===== src/rtl/lsu_pkg.sv =====
// Shared types and defaults for the load/store unit and its lane aligner.
package lsu_pkg;

    typedef enum logic [1:0] {
        SZ_BYTE = 2'b00,
        SZ_HALF = 2'b01,
        SZ_WORD = 2'b10,
        SZ_ILL  = 2'b11
    } size_e;

    typedef enum logic [2:0] {
        ST_IDLE,
        ST_LOAD,
        ST_RMW_READ,
        ST_WRITE,
        ST_RESP
    } state_e;

    localparam int unsigned MEM_BYTES_DEFAULT = 1024;

endpackage


===== src/rtl/lsu_lane_align.sv =====
// Big-endian lane extraction/extension for loads and lane merge for sub-word stores.
module lsu_lane_align
    import lsu_pkg::*;
(
    input  logic [31:0] word,
    input  logic [1:0]  offset,
    input  size_e       size,
    input  logic        is_unsigned,
    input  logic [15:0] wdata,
    output logic [31:0] load_data,
    output logic [31:0] merged
);

    logic [7:0]  byte_sel;
    logic [15:0] half_sel;

    always_comb begin
        // byte offset 0 is the most significant byte of the word
        case (offset)
            2'd0:    byte_sel = word[31:24];
            2'd1:    byte_sel = word[23:16];
            2'd2:    byte_sel = word[15:8];
            default: byte_sel = word[7:0];
        endcase
        half_sel = offset[1] ? word[15:0] : word[31:16];

        load_data = word;
        merged    = word;
        case (size)
            SZ_BYTE: begin
                load_data = is_unsigned ? {24'h0, byte_sel} : {{24{byte_sel[7]}}, byte_sel};
                case (offset)
                    2'd0:    merged[31:24] = wdata[7:0];
                    2'd1:    merged[23:16] = wdata[7:0];
                    2'd2:    merged[15:8]  = wdata[7:0];
                    default: merged[7:0]   = wdata[7:0];
                endcase
            end
            SZ_HALF: begin
                load_data = is_unsigned ? {16'h0, half_sel} : {{16{half_sel[15]}}, half_sel};
                if (offset[1]) merged[15:0]  = wdata;
                else           merged[31:16] = wdata;
            end
            default: ;
        endcase
    end

endmodule


===== src/rtl/load_store_unit.sv =====
// Single-outstanding load/store unit with read-modify-write for byte/half stores.
module load_store_unit
    import lsu_pkg::*;
#(
    parameter int unsigned MEM_BYTES = MEM_BYTES_DEFAULT
) (
    input  logic        clk,
    input  logic        rstn,
    input  logic        req_valid,
    output logic        req_ready,
    input  logic        req_we,
    input  logic [1:0]  req_size,
    input  logic        req_unsigned,
    input  logic [31:0] req_addr,
    input  logic [31:0] req_wdata,
    output logic        rsp_valid,
    input  logic        rsp_ready,
    output logic [31:0] rsp_rdata,
    output logic        rsp_err,
    output logic        mem_readEn,
    output logic        mem_writeEn,
    output logic [31:0] mem_address,
    output logic [31:0] mem_datain,
    input  logic [31:0] mem_dataout
);

    state_e      state_q, state_n;
    size_e       size_q;
    logic        uns_q;
    logic [31:0] addr_q;
    logic [31:0] wbuf_q;
    logic        req_err;
    logic        rd_en, wr_en;
    logic [31:0] load_data, merged;

    always_comb begin
        case (size_e'(req_size))
            SZ_HALF: req_err = req_addr[0];
            SZ_WORD: req_err = |req_addr[1:0];
            SZ_ILL:  req_err = 1'b1;
            default: req_err = 1'b0;
        endcase
        if (req_addr >= MEM_BYTES) req_err = 1'b1;
    end

    always_ff @(posedge clk) begin
        if (!rstn) state_q <= ST_IDLE;
        else       state_q <= state_n;
    end

    always_comb begin
        state_n   = state_q;
        req_ready = 1'b0;
        rsp_valid = 1'b0;
        rd_en     = 1'b0;
        wr_en     = 1'b0;
        case (state_q)
            ST_IDLE: begin
                req_ready = 1'b1;
                if (req_valid) begin
                    if (req_err)                         state_n = ST_RESP;
                    else if (!req_we)                    state_n = ST_LOAD;
                    else if (size_e'(req_size) == SZ_WORD) state_n = ST_WRITE;
                    else                                 state_n = ST_RMW_READ;
                end
            end
            ST_LOAD: begin
                rd_en   = 1'b1;
                state_n = ST_RESP;
            end
            ST_RMW_READ: begin
                rd_en   = 1'b1;
                state_n = ST_WRITE;
            end
            ST_WRITE: begin
                wr_en   = 1'b1;
                state_n = ST_RESP;
            end
            ST_RESP: begin
                rsp_valid = 1'b1;
                if (rsp_ready) state_n = ST_IDLE;
            end
            default: state_n = ST_IDLE;
        endcase
    end

    // wbuf_q holds the raw store data until RMW_READ replaces it with the merged word
    always_ff @(posedge clk) begin
        if (!rstn) begin
            size_q    <= SZ_BYTE;
            uns_q     <= 1'b0;
            addr_q    <= '0;
            wbuf_q    <= '0;
            rsp_rdata <= '0;
            rsp_err   <= 1'b0;
        end else begin
            case (state_q)
                ST_IDLE: begin
                    if (req_valid) begin
                        size_q    <= size_e'(req_size);
                        uns_q     <= req_unsigned;
                        addr_q    <= req_addr;
                        wbuf_q    <= req_wdata;
                        rsp_rdata <= '0;
                        rsp_err   <= req_err;
                    end
                end
                ST_LOAD:     rsp_rdata <= load_data;
                ST_RMW_READ: wbuf_q    <= merged;
                default: ;
            endcase
        end
    end

    lsu_lane_align u_align (
        .word        (mem_dataout),
        .offset      (addr_q[1:0]),
        .size        (size_q),
        .is_unsigned (uns_q),
        .wdata       (wbuf_q[15:0]),
        .load_data   (load_data),
        .merged      (merged)
    );

    assign mem_readEn  = rd_en & rstn;
    assign mem_writeEn = wr_en & rstn;
    assign mem_address = {addr_q[31:2], 2'b00};
    assign mem_datain  = wbuf_q;

endmodule

===== config.mk =====
export PLATFORM = asap7
export DESIGN_NAME = load_store_unit
export DESIGN_NICKNAME = d
export VERILOG_FILES = /design/src/rtl/lsu_pkg.sv /design/src/rtl/lsu_lane_align.sv /design/src/rtl/load_store_unit.sv
export SDC_FILE = /design/constraint.sdc
export NUM_CORES = 1
export LEC_CHECK = 0
export ABC_AREA = 1
export BUFFER_PORTS_ARGS = -buffer_cell BUFx3_ASAP7_75t_R
export CORE_AREA = 3 3 15.2 16.7
export CORNER = BC
export CTS_CLUSTER_SIZE = 30
export DETAILED_ROUTE_END_ITERATION = 10
export DIE_AREA = 0 0 18.2 19.7
export PLACE_DENSITY = 0.87
export SKIP_LAST_GASP = 1
export SLEW_MARGIN = 20
export SYNTH_ARGS = -nofsm -noshare
export SYNTH_HDL_FRONTEND = slang
export SYNTH_SLANG_ARGS = --single-unit

===== constraint.sdc =====
# times in ps, capacitances in fF
create_clock -name clk -period 325 [get_ports clk]
set_input_delay 16.25 -clock clk [delete_from_list [all_inputs] [get_ports clk]]
set_output_delay 16.25 -clock clk [all_outputs]
set_load 5 [all_outputs]

==> results of run 1 <==
[logic make-up (layout without fill, tap and decap cells)]
family                 after synthesis  in the layout  share of synthesized area
other                                1              2                   0.000468
DFF                                103            103                      0.322
buffers and inverters              220            529                      0.135
and+or+nand+nor                    187            187                      0.185
AOI/OAI and AO/OA                  304            304                      0.358
[synth_stat cells, types with 2 or more instances]
master / number / area, um^2
INVx1: 136 / 5.95
DFFHQNx1: 103 / 30.0
OA21x2: 94 / 9.59
NAND2x1: 74 / 6.47
NOR2x1: 65 / 5.69
AO21x1: 62 / 5.42
BUFx2: 61 / 4.45
AOI21x1: 56 / 6.53
OAI21x1: 52 / 6.07
AND2x2: 28 / 2.45
AO22x1: 14 / 1.84
BUFx3: 11 / 0.962
OAI22x1: 10 / 1.46
AOI22x1: 9 / 1.31
AOI211x1: 7 / 1.22
NOR2x2: 6 / 0.875
AND3x1: 5 / 0.437
BUFx6f: 4 / 0.583
AND2x4: 3 / 0.437
INVx2: 3 / 0.175
NAND2x2: 2 / 0.292
NAND3x1: 2 / 0.321
[power breakdown]
group	internal [mW]	switching [mW]
logic	0.791	1.17
clock network	0.113	0.158
registers	0.767	0.0909
total	1.67	1.42
[worst paths after layout]
check	endpoint	from	cells after the start	slack (ps)
max	mem_datain[4]	size_q[1]	7	53
min	mem_datain[10]	req_wdata[10]	5	2
max reg2reg	mem_datain[4]	size_q[1]	7	53
min reg2reg	rsp_err	rsp_err	2	46
[metrics by stage]
step           total power [mW]  instance area (um^2)
2_1_floorplan              2.44                  93.4
3_3_place_gp               2.76                   109
3_5_place_dp               2.77                   109
4_1_cts                    3.08                   121
5_1_grt                    3.18                   122
6_report                   3.09                   122
[worst min-delay path, stage by stage]
cell and delay, ps:
BUFx2 11, BUFx3 11, INVx1 6, OAI22x1 6, OA21x2 16
[registers in the layout, indices dropped and copies added, names as in the netlist]
signal,cells
addr_q,32
mem_datain,32
rsp_err,1
rsp_rdata,32
size_q,2
state_q,3
uns_q,1
[metal layers]
layer,track usage,part of all wire
M4,0.0635,0.17
M2,0.174,0.30
M5,0.0349,0.058
M3,0.193,0.47
M6,0,0
M7,0,0
[layout make-up]
cell class | count | area [um^2] | area share
clock buffer | 14 | 1.53 | 0.0126
clock inverter | 2 | 0.146 | 0.00120
inverter | 141 | 6.31 | 0.0518
multi-input combinational | 491 | 50.7 | 0.415
sequential | 103 | 30.0 | 0.246
tap | 98 | 2.86 | 0.0234
tie | 2 | 0.0875 | 0.000717
timing repair buffer | 372 | 30.3 | 0.249
[timing repair]
item | 4_1_cts | 5_1_grt
endpoints found under the setup margin | 0 | 0
endpoints found under the hold margin | 99 | 7
resized for setup | 0 | 0
hold buffers | 153 | 7
==> results_dict.tcl, run 1 <==
set metrics [dict create \
    initial_utilization 0.581 \
    ctsRootBufferMaster "BUFx4" \
    wl_m3_mm 1.37 \
    max_freq_mhz 3670 \
    path_buf_inv 2 \
    grt.overflow.total 0 \
    hold_ws_ps 2.18 \
    status "completed" \
    drv_cap 0 \
    ys.flop_type "DFFHQNx1" \
    clkTransAtPathRegs_ps 25 \
    max_stage_delay_ps 69 \
    gp_congestion 0.584 \
    ys_seq_elements 103 \
    finalSetupTns_ps 0 \
    drtPass1Iterations 4 \
    place_inst 1047 \
    drtIter0Drc 155 \
    syn_area_um2 93.4 \
    wirelength_m2_um 877 \
    min_period_ps 272 \
    peakVddDrop_mv 6.80 \
    crit_fanout 24 \
    hold_path_class "in -> reg" \
    dieHeight_um 19.7 \
    core_region_area_um2 161 \
    place_hpwl_mm 2.17 \
    setup_viol 0 \
    pre_cts_ws_ps 57.8 \
    crit_path_end_kind "register" \
    fin_worst_skew_ps 5.19 \
    fin_ws_ps 52.7 \
    routed-via-count 8199 \
    synth_cells 815 \
    routedWlPerCell_um 2.39 \
    clock-sinks 103 \
    yosysUniqueCellTypes 30 \
    path_delay_family "compound AO/OA/AOI/OAI gates" \
    ys_warn_count 1 \
    ioPinCount 205 \
    arrival_ps 313 \
    worst_pin_slew_ps 159 \
    drc 0 \
    synth-async-reset-ratio 0 \
    slowest_stage "DFFHQNx1" \
    grt_usage 0.0953 \
    cts_buffers 9 \
    cts_htree_levels 3 \
    cp_cell_sequence "INVx5 -> NOR2x2 -> INVx3 -> OA21x2 -> OAI22x1 -> AND2x2 -> NOR2x1" \
    postRouteAntennaNets 0 \
    seq_area_frac_synth 0.322 \
    m4_wirelength_um 500 \
    syn_area_per_cell_um2 0.115 \
    die_w_um 18.2 \
    final_cell_mix "BUFx3, BUFx2, INVx1" \
    nNetsFinal 1224 \
    finalHoldViolCount 0 \
    antenna_cells 0 \
    ctsLongestPathBuffers 2 \
    rsz0062_at_grt "no" \
    cp.required_ps 365 \
    post-cts-setup-buffer-count 0 \
    crit_type "reg -> reg" \
    dieArea_um2 359 \
    num_rows 49 \
    fin_cells 1223 \
    grt_max_degree 55 \
    power.leakage_nw 75.5 \
    timing.final.crit_share 0.838 \
    grt_pass1_vias 7658 \
    final_common_cell "BUFx3" \
    p_per_area_nw_per_um2 25300 \
    grt_pass1_wl_mm 4.27 \
    clk_latency_ps 51 \
    vias_per_cell 6.70 \
    timing.slew.headroom 0.503 \
    wirelength_mm 2.92 \
    drive_gt1_frac 0.468 \
    fillers 789 \
    tritoncts "done" \
    utilization 0.759 \
    io_buffer_count 202 \
    startpoint_type "register" \
    syn_to_final_growth_pct 30.6 \
    finalMaxSlewViolations 0 \
]
Note: power is estimated with default switching activity, not from simulation.
==> run 2, diff against run 1 <==
Settings changed: CORE_AREA 3 3 15.2 16.7 to 3 3 16.3 17.8, DIE_AREA 0 0 18.2 19.7 to 0 0 19.3 20.8, PLACE_DENSITY 0.87 to 0.78.
Clock period 325 ps to 220 ps, I/O delays scaled along.
==> results_dict.tcl, run 2 (same netlist as run 1, synthesis figures left out) <==
set metrics [dict create \
    status "completed" \
    cts_buffers 9 \
    internal_power_mw 2.68 \
    power.leakage_nw 82.1 \
    rr_startpoint "state_q[2]" \
    holdPathEnd "mem_datain[5]" \
    path_delay_family "buffers and inverters" \
    gp_congestion 0.613 \
    max_stage_delay_ps 52 \
    fin_ws_ps 4.16 \
    dieHeight_um 20.8 \
    nNetsFinal 1313 \
    finalMaxSlewViolations 0 \
    cts_htree_levels 3 \
    grt_pass1_wl_mm 4.52 \
    wirelength_m2_um 982 \
    routed-via-count 8598 \
    startpoint_type "register" \
    fin_worst_skew_ps 3.94 \
    vias_per_cell 6.51 \
    r2r_end "mem_datain[18]" \
    cp_cell_sequence "NAND2x2 -> NOR2x2 -> AND2x4 -> BUFx6f -> AOI22x1 -> BUFx2 -> AOI21x1 -> BUFx2" \
    setup_viol 0 \
    timing.final.crit_share 0.981 \
    drc 0 \
    worst_pin_slew_ps 141 \
    crit_type "reg -> reg" \
    hold_start "req_wdata[5]" \
    drtPass1Iterations 4 \
    final_common_cell "BUFx2" \
    dieArea_um2 401 \
    finalHoldViolCount 0 \
    whs_path_depth 5 \
    hold_path_class "in -> reg" \
    ff2ff_setup_slack_ps 4 \
    drtIter0Drc 132 \
    slowest_stage "DFFHQNx2" \
    core_region_area_um2 189 \
    p_per_area_nw_per_um2 37400 \
    routedWlPerCell_um 2.35 \
    num_rows 53 \
    cp.required_ps 263 \
    path_common_cell "BUFx2" \
    antenna_cells 0 \
    place_inst 1070 \
    die_w_um 19.3 \
    wirelength_mm 3.10 \
    clock-sinks 103 \
    crit_fanout 32 \
    ctsLongestPathBuffers 2 \
    crit_path_end_kind "register" \
    power_frac_clock 0.091 \
    syn_to_final_growth_pct 39.1 \
    timing.slew.headroom 0.561 \
    min_period_ps 216 \
    grt.overflow.total 0 \
    p_sw_mw 2.17 \
    swShare 0.448 \
    arrival_ps 259 \
    pre_cts_ws_ps 17.7 \
    drive_gt1_frac 0.512 \
    final_cell_mix "BUFx2, BUFx3, INVx1" \
    ioPinCount 205 \
    clk_latency_ps 51 \
    tritoncts "done" \
    clkTransAtPathRegs_ps 22 \
    seqPwrFrac 0.261 \
    ctsRootBufferMaster "BUFx4" \
    max_freq_mhz 4630 \
    grt_pass1_vias 8012 \
    fin_cells 1320 \
    peakVddDrop_mv 8.60 \
    m4_wirelength_um 519 \
    drv_cap 0 \
    postRouteAntennaNets 0 \
    initial_utilization 0.493 \
    place_hpwl_mm 2.25 \
    wl_m3_mm 1.44 \
    grt_usage 0.0905 \
    combPwrFrac 0.648 \
    grt_max_degree 55 \
    path_buf_inv 3 \
    rr_worst_depth 8 \
    io_buffer_count 202 \
]
[run 2: tightest hold or removal path, stage by stage]
cell,delay [ps]
BUFx2,11
BUFx3,12
AO21x1,15
OAI21x1,8
NOR2x1,7
[run 2: power by group through the flow]
| stage | Combinational [mW] | Sequential (mW) | Clock (mW) |
|---|---|---|---|
| final | 3.14 | 1.27 | 0.442 |
| after global routing | 3.27 | 1.28 | 0.463 |
| after CTS | 3.11 | 1.27 | 0.443 |
| after detailed placement | 2.86 | 1.30 | 0 |
| after global placement | 2.85 | 1.30 | 0 |
| after floorplan | 2.33 | 1.27 | 0 |
[run 2: final cells by class]
class                           instances  area [um^2]
Clock buffer                           15         1.81
Clock inverter                          1       0.0729
Fill cell                             966         59.4
Inverter                              141         6.31
Multi-Input combinational cell        491         50.9
Sequential cell                       103         30.1
Tap cell                              106         3.09
Tie cell                                2       0.0875
Timing Repair Buffer                  461         37.6
[run 2: through the flow]
step	util	hold slack (ps)	TNS [ps]	power (mW)	area, um^2
after CTS	0.680	-9.40	0	4.82	129
after global placement	0.584	27.2	0	4.14	111
after detailed placement	0.584	27.4	0	4.16	111
after floorplan	-	14.8	0	3.60	93.4
final	0.686	2.21	0	4.86	130
after global routing	0.686	0.115	-0.426	5.01	130
[run 2: worst max-delay path by stage]
stage,startpoint,endpoint,slack [ps],depth (start not counted)
final,state_q[2],mem_datain[18],4,8
after global routing,size_q[1],mem_datain[19],-0.4,6
after CTS,state_q[0],mem_readEn,0.5,5
after detailed placement,size_q[1],mem_datain[3],18,8
after global placement,size_q[1],mem_datain[4],20,8
after floorplan,state_q[0],mem_datain[10],19,7
[run 2: routing by layer]
layer  vias to the layer above  global-route usage  share of wire
M5                           2              0.0313          0.052
M1                        3367                   -              -
M7                           -                   0              0
M6                           0                   0              0
M4                         121              0.0615           0.17
M3                         609               0.178           0.46
M2                        4499               0.172           0.32
[run 2: repair_timing]
action	CTS	global route
gates resized for setup	8	3
cloned	1	0
hold buffers	218	11
pin swaps	0	1
endpoints found under the hold margin	102	11
endpoints found under the setup margin	1	3
setup buffers	1	3
